## src/rtl/uart_pkg.sv

```systemverilog
// ----------------------------------------------------------------------------
// uart_pkg : state encodings shared by the configuration-packet UART receiver
// Rev 1.0
// ----------------------------------------------------------------------------
`default_nettype none

package uart_pkg;

    typedef enum logic [2:0] {
        IDLE  = 3'd0,
        START = 3'd1,
        DATA  = 3'd2,
        PAR   = 3'd3,
        STOP  = 3'd4
    } char_state_t;

    typedef enum logic [1:0] {
        HUNT    = 2'd0,
        PAYLOAD = 2'd1,
        CHECK   = 2'd2
    } pkt_state_t;

endpackage

`default_nettype wire

```

## src/rtl/uart_rx_sync.sv

```systemverilog
// ----------------------------------------------------------------------------
// uart_rx_sync : two-flop line synchronizer with falling-edge detect
// Rev 1.0
// ----------------------------------------------------------------------------
`default_nettype none

module uart_rx_sync (
    input  logic clk,
    input  logic rst_n,
    input  logic din,
    output logic dout,
    output logic fall
);

    // [1:0] form the synchronizer, [2] holds the previous synchronized value
    logic [2:0] sync_q;

    always_ff @(posedge clk or negedge rst_n) begin
        if (!rst_n) begin
            sync_q <= 3'b111;
        end else begin
            sync_q <= {sync_q[1:0], din};
        end
    end

    assign dout = sync_q[1];
    assign fall = sync_q[2] & ~sync_q[1];

endmodule

`default_nettype wire

```

## src/rtl/uart_conf_rx.sv

```systemverilog
// ----------------------------------------------------------------------------
// uart_conf_rx : UART receiver that loads a sync-headed, XOR-checked parameter packet
// Rev 1.0
// ----------------------------------------------------------------------------
`default_nettype none

module uart_conf_rx
    import uart_pkg::*;
#(
    parameter int                CLK_PER_BIT = 52,
    parameter int                DATA_W      = 8,
    parameter int                PAR_NUM     = 5,
    parameter int                PARITY_EN   = 0,
    parameter logic [DATA_W-1:0] SYNC_WORD   = 'hA5
) (
    input  logic                      clk,
    input  logic                      rst_n,
    input  logic                      uart_data,
    output logic [PAR_NUM*DATA_W-1:0] conf_par,
    output logic                      conf_valid,
    output logic                      frame_err,
    output logic                      chk_err
);

    localparam int CNT_W = $clog2(CLK_PER_BIT);
    localparam int BIT_W = $clog2(DATA_W);
    localparam int IDX_W = (PAR_NUM > 1) ? $clog2(PAR_NUM) : 1;

    localparam logic [CNT_W-1:0] HALF_CNT = CNT_W'(CLK_PER_BIT / 2 - 1);
    localparam logic [CNT_W-1:0] FULL_CNT = CNT_W'(CLK_PER_BIT - 1);
    localparam logic [BIT_W-1:0] LAST_BIT = BIT_W'(DATA_W - 1);
    localparam logic [IDX_W-1:0] LAST_IDX = IDX_W'(PAR_NUM - 1);

    logic rx;
    logic rx_fall;

    uart_rx_sync u_sync (
        .clk   (clk),
        .rst_n (rst_n),
        .din   (uart_data),
        .dout  (rx),
        .fall  (rx_fall)
    );

    char_state_t        cstate_q, cstate_d;
    logic [CNT_W-1:0]   cnt_q, cnt_d;
    logic [BIT_W-1:0]   bit_q, bit_d;
    logic [DATA_W-1:0]  data_q, data_d;
    logic               par_err_q, par_err_d;
    logic               char_valid_q, char_valid_d;
    logic               frame_err_q, frame_err_d;

    always_ff @(posedge clk or negedge rst_n) begin
        if (!rst_n) begin
            cstate_q     <= IDLE;
            cnt_q        <= '0;
            bit_q        <= '0;
            data_q       <= '0;
            par_err_q    <= 1'b0;
            char_valid_q <= 1'b0;
            frame_err_q  <= 1'b0;
        end else begin
            cstate_q     <= cstate_d;
            cnt_q        <= cnt_d;
            bit_q        <= bit_d;
            data_q       <= data_d;
            par_err_q    <= par_err_d;
            char_valid_q <= char_valid_d;
            frame_err_q  <= frame_err_d;
        end
    end

    always_comb begin
        cstate_d     = cstate_q;
        cnt_d        = cnt_q;
        bit_d        = bit_q;
        data_d       = data_q;
        par_err_d    = par_err_q;
        char_valid_d = 1'b0;
        frame_err_d  = 1'b0;
        case (cstate_q)
            IDLE: begin
                if (rx_fall) begin
                    cnt_d     = HALF_CNT;
                    par_err_d = 1'b0;
                    cstate_d  = START;
                end
            end
            START: begin
                if (cnt_q == '0) begin
                    if (!rx) begin
                        cnt_d    = FULL_CNT;
                        bit_d    = '0;
                        cstate_d = DATA;
                    end else begin
                        cstate_d = IDLE;
                    end
                end else begin
                    cnt_d = cnt_q - CNT_W'(1);
                end
            end
            DATA: begin
                if (cnt_q == '0) begin
                    data_d = {rx, data_q[DATA_W-1:1]};
                    cnt_d  = FULL_CNT;
                    if (bit_q == LAST_BIT) begin
                        cstate_d = (PARITY_EN != 0) ? PAR : STOP;
                    end else begin
                        bit_d = bit_q + BIT_W'(1);
                    end
                end else begin
                    cnt_d = cnt_q - CNT_W'(1);
                end
            end
            PAR: begin
                if (cnt_q == '0) begin
                    par_err_d = rx ^ (^data_q);
                    cnt_d     = FULL_CNT;
                    cstate_d  = STOP;
                end else begin
                    cnt_d = cnt_q - CNT_W'(1);
                end
            end
            STOP: begin
                if (cnt_q == '0) begin
                    if (!rx || par_err_q) begin
                        frame_err_d = 1'b1;
                    end else begin
                        char_valid_d = 1'b1;
                    end
                    cstate_d = IDLE;
                end else begin
                    cnt_d = cnt_q - CNT_W'(1);
                end
            end
            default: cstate_d = IDLE;
        endcase
    end

    // Packet layer: data_q stays stable while char_valid_q is high
    pkt_state_t                 pstate_q, pstate_d;
    logic [IDX_W-1:0]           idx_q, idx_d;
    logic [DATA_W-1:0]          xor_q, xor_d;
    logic [PAR_NUM*DATA_W-1:0]  shadow_q, shadow_d;
    logic [PAR_NUM*DATA_W-1:0]  conf_q, conf_d;
    logic                       conf_valid_q, conf_valid_d;
    logic                       chk_err_q, chk_err_d;

    always_ff @(posedge clk or negedge rst_n) begin
        if (!rst_n) begin
            pstate_q     <= HUNT;
            idx_q        <= '0;
            xor_q        <= '0;
            shadow_q     <= '0;
            conf_q       <= '0;
            conf_valid_q <= 1'b0;
            chk_err_q    <= 1'b0;
        end else begin
            pstate_q     <= pstate_d;
            idx_q        <= idx_d;
            xor_q        <= xor_d;
            shadow_q     <= shadow_d;
            conf_q       <= conf_d;
            conf_valid_q <= conf_valid_d;
            chk_err_q    <= chk_err_d;
        end
    end

    always_comb begin
        pstate_d     = pstate_q;
        idx_d        = idx_q;
        xor_d        = xor_q;
        shadow_d     = shadow_q;
        conf_d       = conf_q;
        conf_valid_d = 1'b0;
        chk_err_d    = 1'b0;
        if (frame_err_q) begin
            pstate_d = HUNT;
        end else if (char_valid_q) begin
            case (pstate_q)
                HUNT: begin
                    if (data_q == SYNC_WORD) begin
                        idx_d    = '0;
                        xor_d    = '0;
                        pstate_d = PAYLOAD;
                    end
                end
                PAYLOAD: begin
                    shadow_d[int'(idx_q)*DATA_W +: DATA_W] = data_q;
                    xor_d = xor_q ^ data_q;
                    if (idx_q == LAST_IDX) begin
                        pstate_d = CHECK;
                    end else begin
                        idx_d = idx_q + IDX_W'(1);
                    end
                end
                CHECK: begin
                    if (data_q == xor_q) begin
                        conf_d       = shadow_q;
                        conf_valid_d = 1'b1;
                    end else begin
                        chk_err_d = 1'b1;
                    end
                    pstate_d = HUNT;
                end
                default: pstate_d = HUNT;
            endcase
        end
    end

    assign conf_par   = conf_q;
    assign conf_valid = conf_valid_q;
    assign frame_err  = frame_err_q;
    assign chk_err    = chk_err_q;

endmodule

`default_nettype wire

```

## config.mk

```make
export PLATFORM = ihp-sg13g2
export DESIGN_NAME = uart_conf_rx
export DESIGN_NICKNAME = d
export VERILOG_FILES = /design/src/rtl/uart_pkg.sv /design/src/rtl/uart_rx_sync.sv /design/src/rtl/uart_conf_rx.sv
export SDC_FILE = /design/constraint.sdc
export NUM_CORES = 1
export LEC_CHECK = 0
export ABC_AREA = 1
export BUFFER_PORTS_ARGS = -buffer_cell sg13g2_buf_2
export CAP_MARGIN = 25
export CORE_MARGIN = 20
export CORE_UTILIZATION = 45
export CTS_CLUSTER_SIZE = 5
export DETAILED_ROUTE_END_ITERATION = 6
export PLACE_DENSITY = 0.72
export SLEW_MARGIN = 20
export SYNTH_ARGS = -nofsm -noshare
export SYNTH_HDL_FRONTEND = slang
export SYNTH_SLANG_ARGS = --single-unit
```

## constraint.sdc

```tcl
create_clock -name clk -period 1.1 [get_ports clk]
set_input_delay 0.055 -clock clk [delete_from_list [all_inputs] [get_ports clk]]
set_output_delay 0.055 -clock clk [all_outputs]
set_load 0.05 [all_outputs]
```

* After elaboration in Yosys (flattened, before gate mapping)
Index checks and enable logic that the tools add are counted.
Storage, ports and cells: word-level logic and storage cells 119, bits of input ports 3, bits in registers 121
Cells by class: multiplexer cells 47, equal/unequal tests 24, reductions and logical operators 22, bitwise logic cells 5, shift operators 2, add/subtract/negate cells 4
Operators with widths (number):
- $bwmux W40 | 1
- $shift A8 B33 Y40 const A | 1
- $shiftx A8 B33 Y40 | 1
- $mux W3 | 12
- $neg A6 Y33 | 1
- $mux W6 | 5
- $pmux W6 S4 | 1
- $ne A2 B2 Y1 const B | 11
- $mux W1 | 16
- $pmux W8 S2 | 1
- $pmux W3 S5 | 1
- $pmux W3 S2 | 2
- $reduce_and A4 Y1 | 3
- $mux W2 | 5
- $reduce_and A5 Y1 | 2
- $eq A3 B3 Y1 const B | 3
- $ne A3 B3 Y1 const B | 3
- $reduce_and A3 Y1 | 3
- $eq A8 B8 Y1 | 1
- $eq A8 B8 Y1 const B | 1
- $mux W8 | 1
- $reduce_bool A2 Y1 | 4
- $reduce_xor A8 Y1 | 1
- $xor A8 B8 Y8 | 1
- 20 further kinds | 23

* Longest topological paths before layout
depth after elaboration 5, depth in mapped cells 10, mapped depth without buffers 8

* Modules after synthesis
Synthesis repeated with hierarchy kept, for this count alone.
Unflattened totals: cells, all modules 567, area, all modules 9661.6 um^2
Modules (own cells, without submodules):
- uart_conf_rx | area each 9487.4 um^2, cells each 561, instances 1, sequential area each 5780.7 um^2
- uart_rx_sync | area each 174.2 um^2, cells each 6, instances 1, sequential area each 147.0 um^2

* Least setup slack after synthesis
No wires, ideal clock.
kind register to register, start point reg frame_err_q (netlist: frame_err), end point reg conf_q[10] (netlist: conf_par[10]), cell stages (with the launch flop) 9, setup slack -0.048 ns, buffers on the path 2, setup time 0.118 ns, arrival time 1.031 ns, period minus slack after synthesis 1.148 ns, path through dfrbpq_1 > inv_1 > nand2_1 > nor3_1 > nor2b_1 > buf_4 > buf_8 > nand2_1 > nand2_1
Between the ends: word-level cells in the longest chain between the ends 2
RTL lines:
- from (decl) | RTL line uart_conf_rx.sv:51 | logic frame_err_q, frame_err_d;
- from (signal assigned) | RTL line uart_conf_rx.sv:69 | frame_err_q <= frame_err_d;
- $not A1 Y1 (no line)
- $reduce_and A4 Y1 (no line)
- to (signal assigned) | RTL line uart_conf_rx.sv:163 | conf_q <= conf_d;
- to (decl) | RTL line uart_conf_rx.sv:145 | logic [PAR_NUM*DATA_W-1:0] conf_q, conf_d;
No other way between the ends. A chain may end at the register's enable or synchronous reset.

* Final worst setup path
start point reg xor_q[0], end point reg conf_q[13] (netlist: conf_par[13])
Between the ends: word-level cells in the longest chain between the ends 2
RTL lines:
- from (decl) | RTL line uart_conf_rx.sv:143 | logic [DATA_W-1:0] xor_q, xor_d;
- from (signal assigned) | RTL line uart_conf_rx.sv:161 | xor_q <= xor_d;
- $eq A8 B8 Y1 | RTL line uart_conf_rx.sv:198 | if (data_q == xor_q) begin
- $reduce_and A4 Y1 (no line)
No other way between the ends.

==> run_results.csv <==
group,metric,value,unit
run_status,status,"finished, violations left",
run_status,violations,"max-fanout violations, negative setup slack",
die,die_area,0.03527,mm²
global_route,overflow,0,
timing,holdWs,184.2,ps
cts,ctsLongestPathBuffers,3,
logic_synthesis,synth_seq_cells,121,
logic_synthesis,synthDistinctLibCells,26,
finish,drive_gt1_frac,0.2852,
finish,final_common_cell,"nand2_1",
timing,finalSetupViolCount,44,
logic_synthesis,synthMuxAreaShare,0,
timing,hold_violations,0,
logic_synthesis,yosys.area_share.simple,0.2415,
logic_synthesis,synth_nets,585,
timing,drv_slew,0,
drt,drt-total-wl,19350,µm
drt,detail_route.vias_per_cell,5.867,
die,die_h,187.8,µm
drt,num_vias,4506,
timing,relSlewSlack,0.9000,
logic_synthesis,synth_comb_area_leader,"simple AND/OR/NAND/NOR gates",
finish,nets,765,
global_route,antenna_found_initial,0,
timing,drv_fanout,1,
placed_design,io_buffers,45,
drt,first_pass_iters,4,
worst_hold_path,hp-start,"uart_data",
critical_path,end_kind,"register",
critical_path,start_kind,"register",
logic_synthesis,syn_area,0.009829,mm²
cts,numClockSinks,121,
die,core_area,0.02117,mm²
timing,finalCritPeriodShare,1.090,
cts,cts_buffers,49,
logic_synthesis,synth.avg_cell_area,16.89,µm²
die,start_util,0.4643,
logic_synthesis,synth_compound_area_frac,0.06775,
finish,diodes,0,
drt,route.detailed.drc,0,
cts,tritoncts,"built",
timing,finalClockSkew,7.345,ps
logic_synthesis,synth_largest_area_cell,"dfrbpq_1",
pwr,power_density,1052,mW/mm²
job,drv_cap,0,
finish,stdcell_area,0.01299,mm²
timing,setup_slack,-99.01,ps
critical_path,critPathKind,"register to register",
timing,fmax,0.8340,GHz
global_route,grt_pass1_wl,29650,µm
cts,cts-htree-levels,5,
pwr,leakagePower,625.0,nW
critical_path,critPathLaunch,"xor_q[0]$_DFFE_PN0P_",
placed_design,hpwlAfterDp,12590,µm
logic_synthesis,synth_xor_area_frac,0.02806,
finish,syn2layout_area_growth,32.21,%
critical_path,cp_max_fo,8,
global_route,grt_pass1_vias,4483,
pwr,vdd_drop_max,16.80,mV
critical_path,worstPathRequired,1340,ps
placed_design,place_area,0.01067,mm²
die,tapCellCount,0,
timing,rsz0062_at_grt,"yes",
timing,tightest_slew,250.8,ps
logic_synthesis,synth_top_area_frac,0.6031,
cts,clk_latency,360,ps
timing,tns,-2527,ps
logic_synthesis,syn-instance-count,582,
die,die_width,187.8,µm
logic_synthesis,ys_seq_area_frac,0.6031,
die,num_rows,38,
die,io_pins,46,
global_route,grt_max_degree,17,
drt,wl_per_cell,25.19,µm
cts,clk_pin_slew,20,ps
cts,cts-root-buf,"buf_8",
timing,min_period,1199,ps
logic_synthesis,ys_warn_count,1,
critical_path,r2r-start,"xor_q[0]$_DFFE_PN0P_",
placed_design,place.gp.congestion,0.5019,
global_route,grt_usage,0.07172,
logic_synthesis,yosys-top-cells-area,"dfrbpq_1 (60%), nand2_1 (18%), o21ai_1 (6.0%)",
drt,drtIter0Drc,232,
finish,layout_common_cells,"nand2_1 (191), dfrbpq_1 (114), buf_1 (71)",
critical_path,arrival,1440,ps
worst_hold_path,hold_path_class,"input pin to register",
drt,ant_nets,0,
==> where the power goes <==
| part | total [mW] | internal (mW) | switching, mW |
|---|---|---|---|
| Clock | 6.06 | 4.33 | 1.73 |
| Sequential | 6.37 | 6.26 | 0.107 |
| Combinational | 1.24 | 0.441 | 0.795 |
| Total | 13.7 | 11.0 | 2.63 |
==> path summary, 6_finish.rpt <==
kind                            slack (ps)                         end  depth (start not counted)
worst max-delay path                  -100    conf_par[13]$_DFFE_PN0P_                          9
worst min-delay path                   180  u_sync.sync_q[0]$_DFF_PN1_                          3
worst max register to register        -100    conf_par[13]$_DFFE_PN0P_                          9
worst min register to register         200  u_sync.sync_q[1]$_DFF_PN1_                          0
max in group asynchronous              180     conf_par[8]$_DFFE_PN0P_                          5
min in group asynchronous              330     cstate_q[0]$_DFFE_PN0P_                          2
==> flip-flops by register name, summed over array words and instances, names as in the netlist <==
register,cells
cstate_q,3
char_valid_q,1
data_q,8
u_sync.sync_q,3
frame_err,1
chk_err,1
xor_q,8
bit_q,3
par_err_q,1
pstate_q,2
conf_par,40
idx_q,3
conf_valid,1
cnt_q,6
shadow_q,40
==> per-layer routing <==
layer | vias to the layer above | routed length [µm] | share of wire | global-route usage
Metal1 | 2317 | - | - | -
Metal2 | 2053 | 11160 | 0.58 | 0.1911
Metal3 | 131 | 7463 | 0.39 | 0.1054
Metal4 | 5 | 681 | 0.035 | 0.0003771
Metal5 | - | 38 | 0.0020 | 0
==> per-stage QoR <==
| step | worst slack, ps | instances | utilization | power [mW] |
|---|---|---|---|---|
| 4_1_cts | -52.37 | 751 | 0.5950 | 13.60 |
| 3_5_place_dp | -134.5 | 686 | 0.5041 | 7.546 |
| 2_1_floorplan | 5.296 | 582 | - | 7.212 |
| 5_1_grt | -158.6 | 768 | 0.6139 | 14.09 |
| 3_3_place_gp | -146.0 | 684 | 0.5034 | 7.474 |
| 6_report | -99.01 | 768 | 0.6139 | 13.66 |
==> cells by family after synthesis <==
group,Yosys count
AO/OA/AOI/OAI,73
AND/OR/NAND/NOR,307
XOR/XNOR,19
flip-flops,121
buffers and inverters,62
==> layout make-up <==
type	count	area, µm²
Clock buffer	50	1511
Clock inverter	7	38.10
Fill cell	1011	8172
Inverter	30	177.8
Multi-Input combinational cell	399	3540
Sequential cell	121	5940
Timing Repair Buffer	161	1787
==> synth_stat cells <==
library cell  count
a21o_1            1
a21oi_1           7
and2_1            1
buf_1             7
buf_2            11
buf_4             7
buf_8             7
dfrbpq_1        121
inv_1            27
inv_2             3
nand2_1         244
nand2_2           5
nand2b_1          4
nand3_1          15
nand3b_1          4
nand4_1           5
nor2_1           15
nor2_2            2
nor2b_1           2
nor2b_2           1
nor3_1            5
nor3_2            2
nor4_1            2
o21ai_1          65
xnor2_1           8
xor2_1           11
==> critical path: stages, from the launching register on <==
cell	delay [ps]
dfrbpq_2	180
xor2_1	120
nor4_2	170
buf_1	100
nand2_1	80
nor2b_2	110
buf_8	120
buf_8	70
nand2_1	70
nand2_2	50
==> timing repair <==
| item | 4_1_cts | 5_1_grt |
|---|---|---|
| pin swaps | 31 | 22 |
| resized for setup | 47 | 61 |
| hold buffers | 2 | 0 |
| endpoints found under the setup margin | 63 | 113 |
| setup buffers | 6 | 18 |
| endpoints found under the hold margin | 3 | 0 |
No activity file was read; power rests on OpenSTA's default activity.
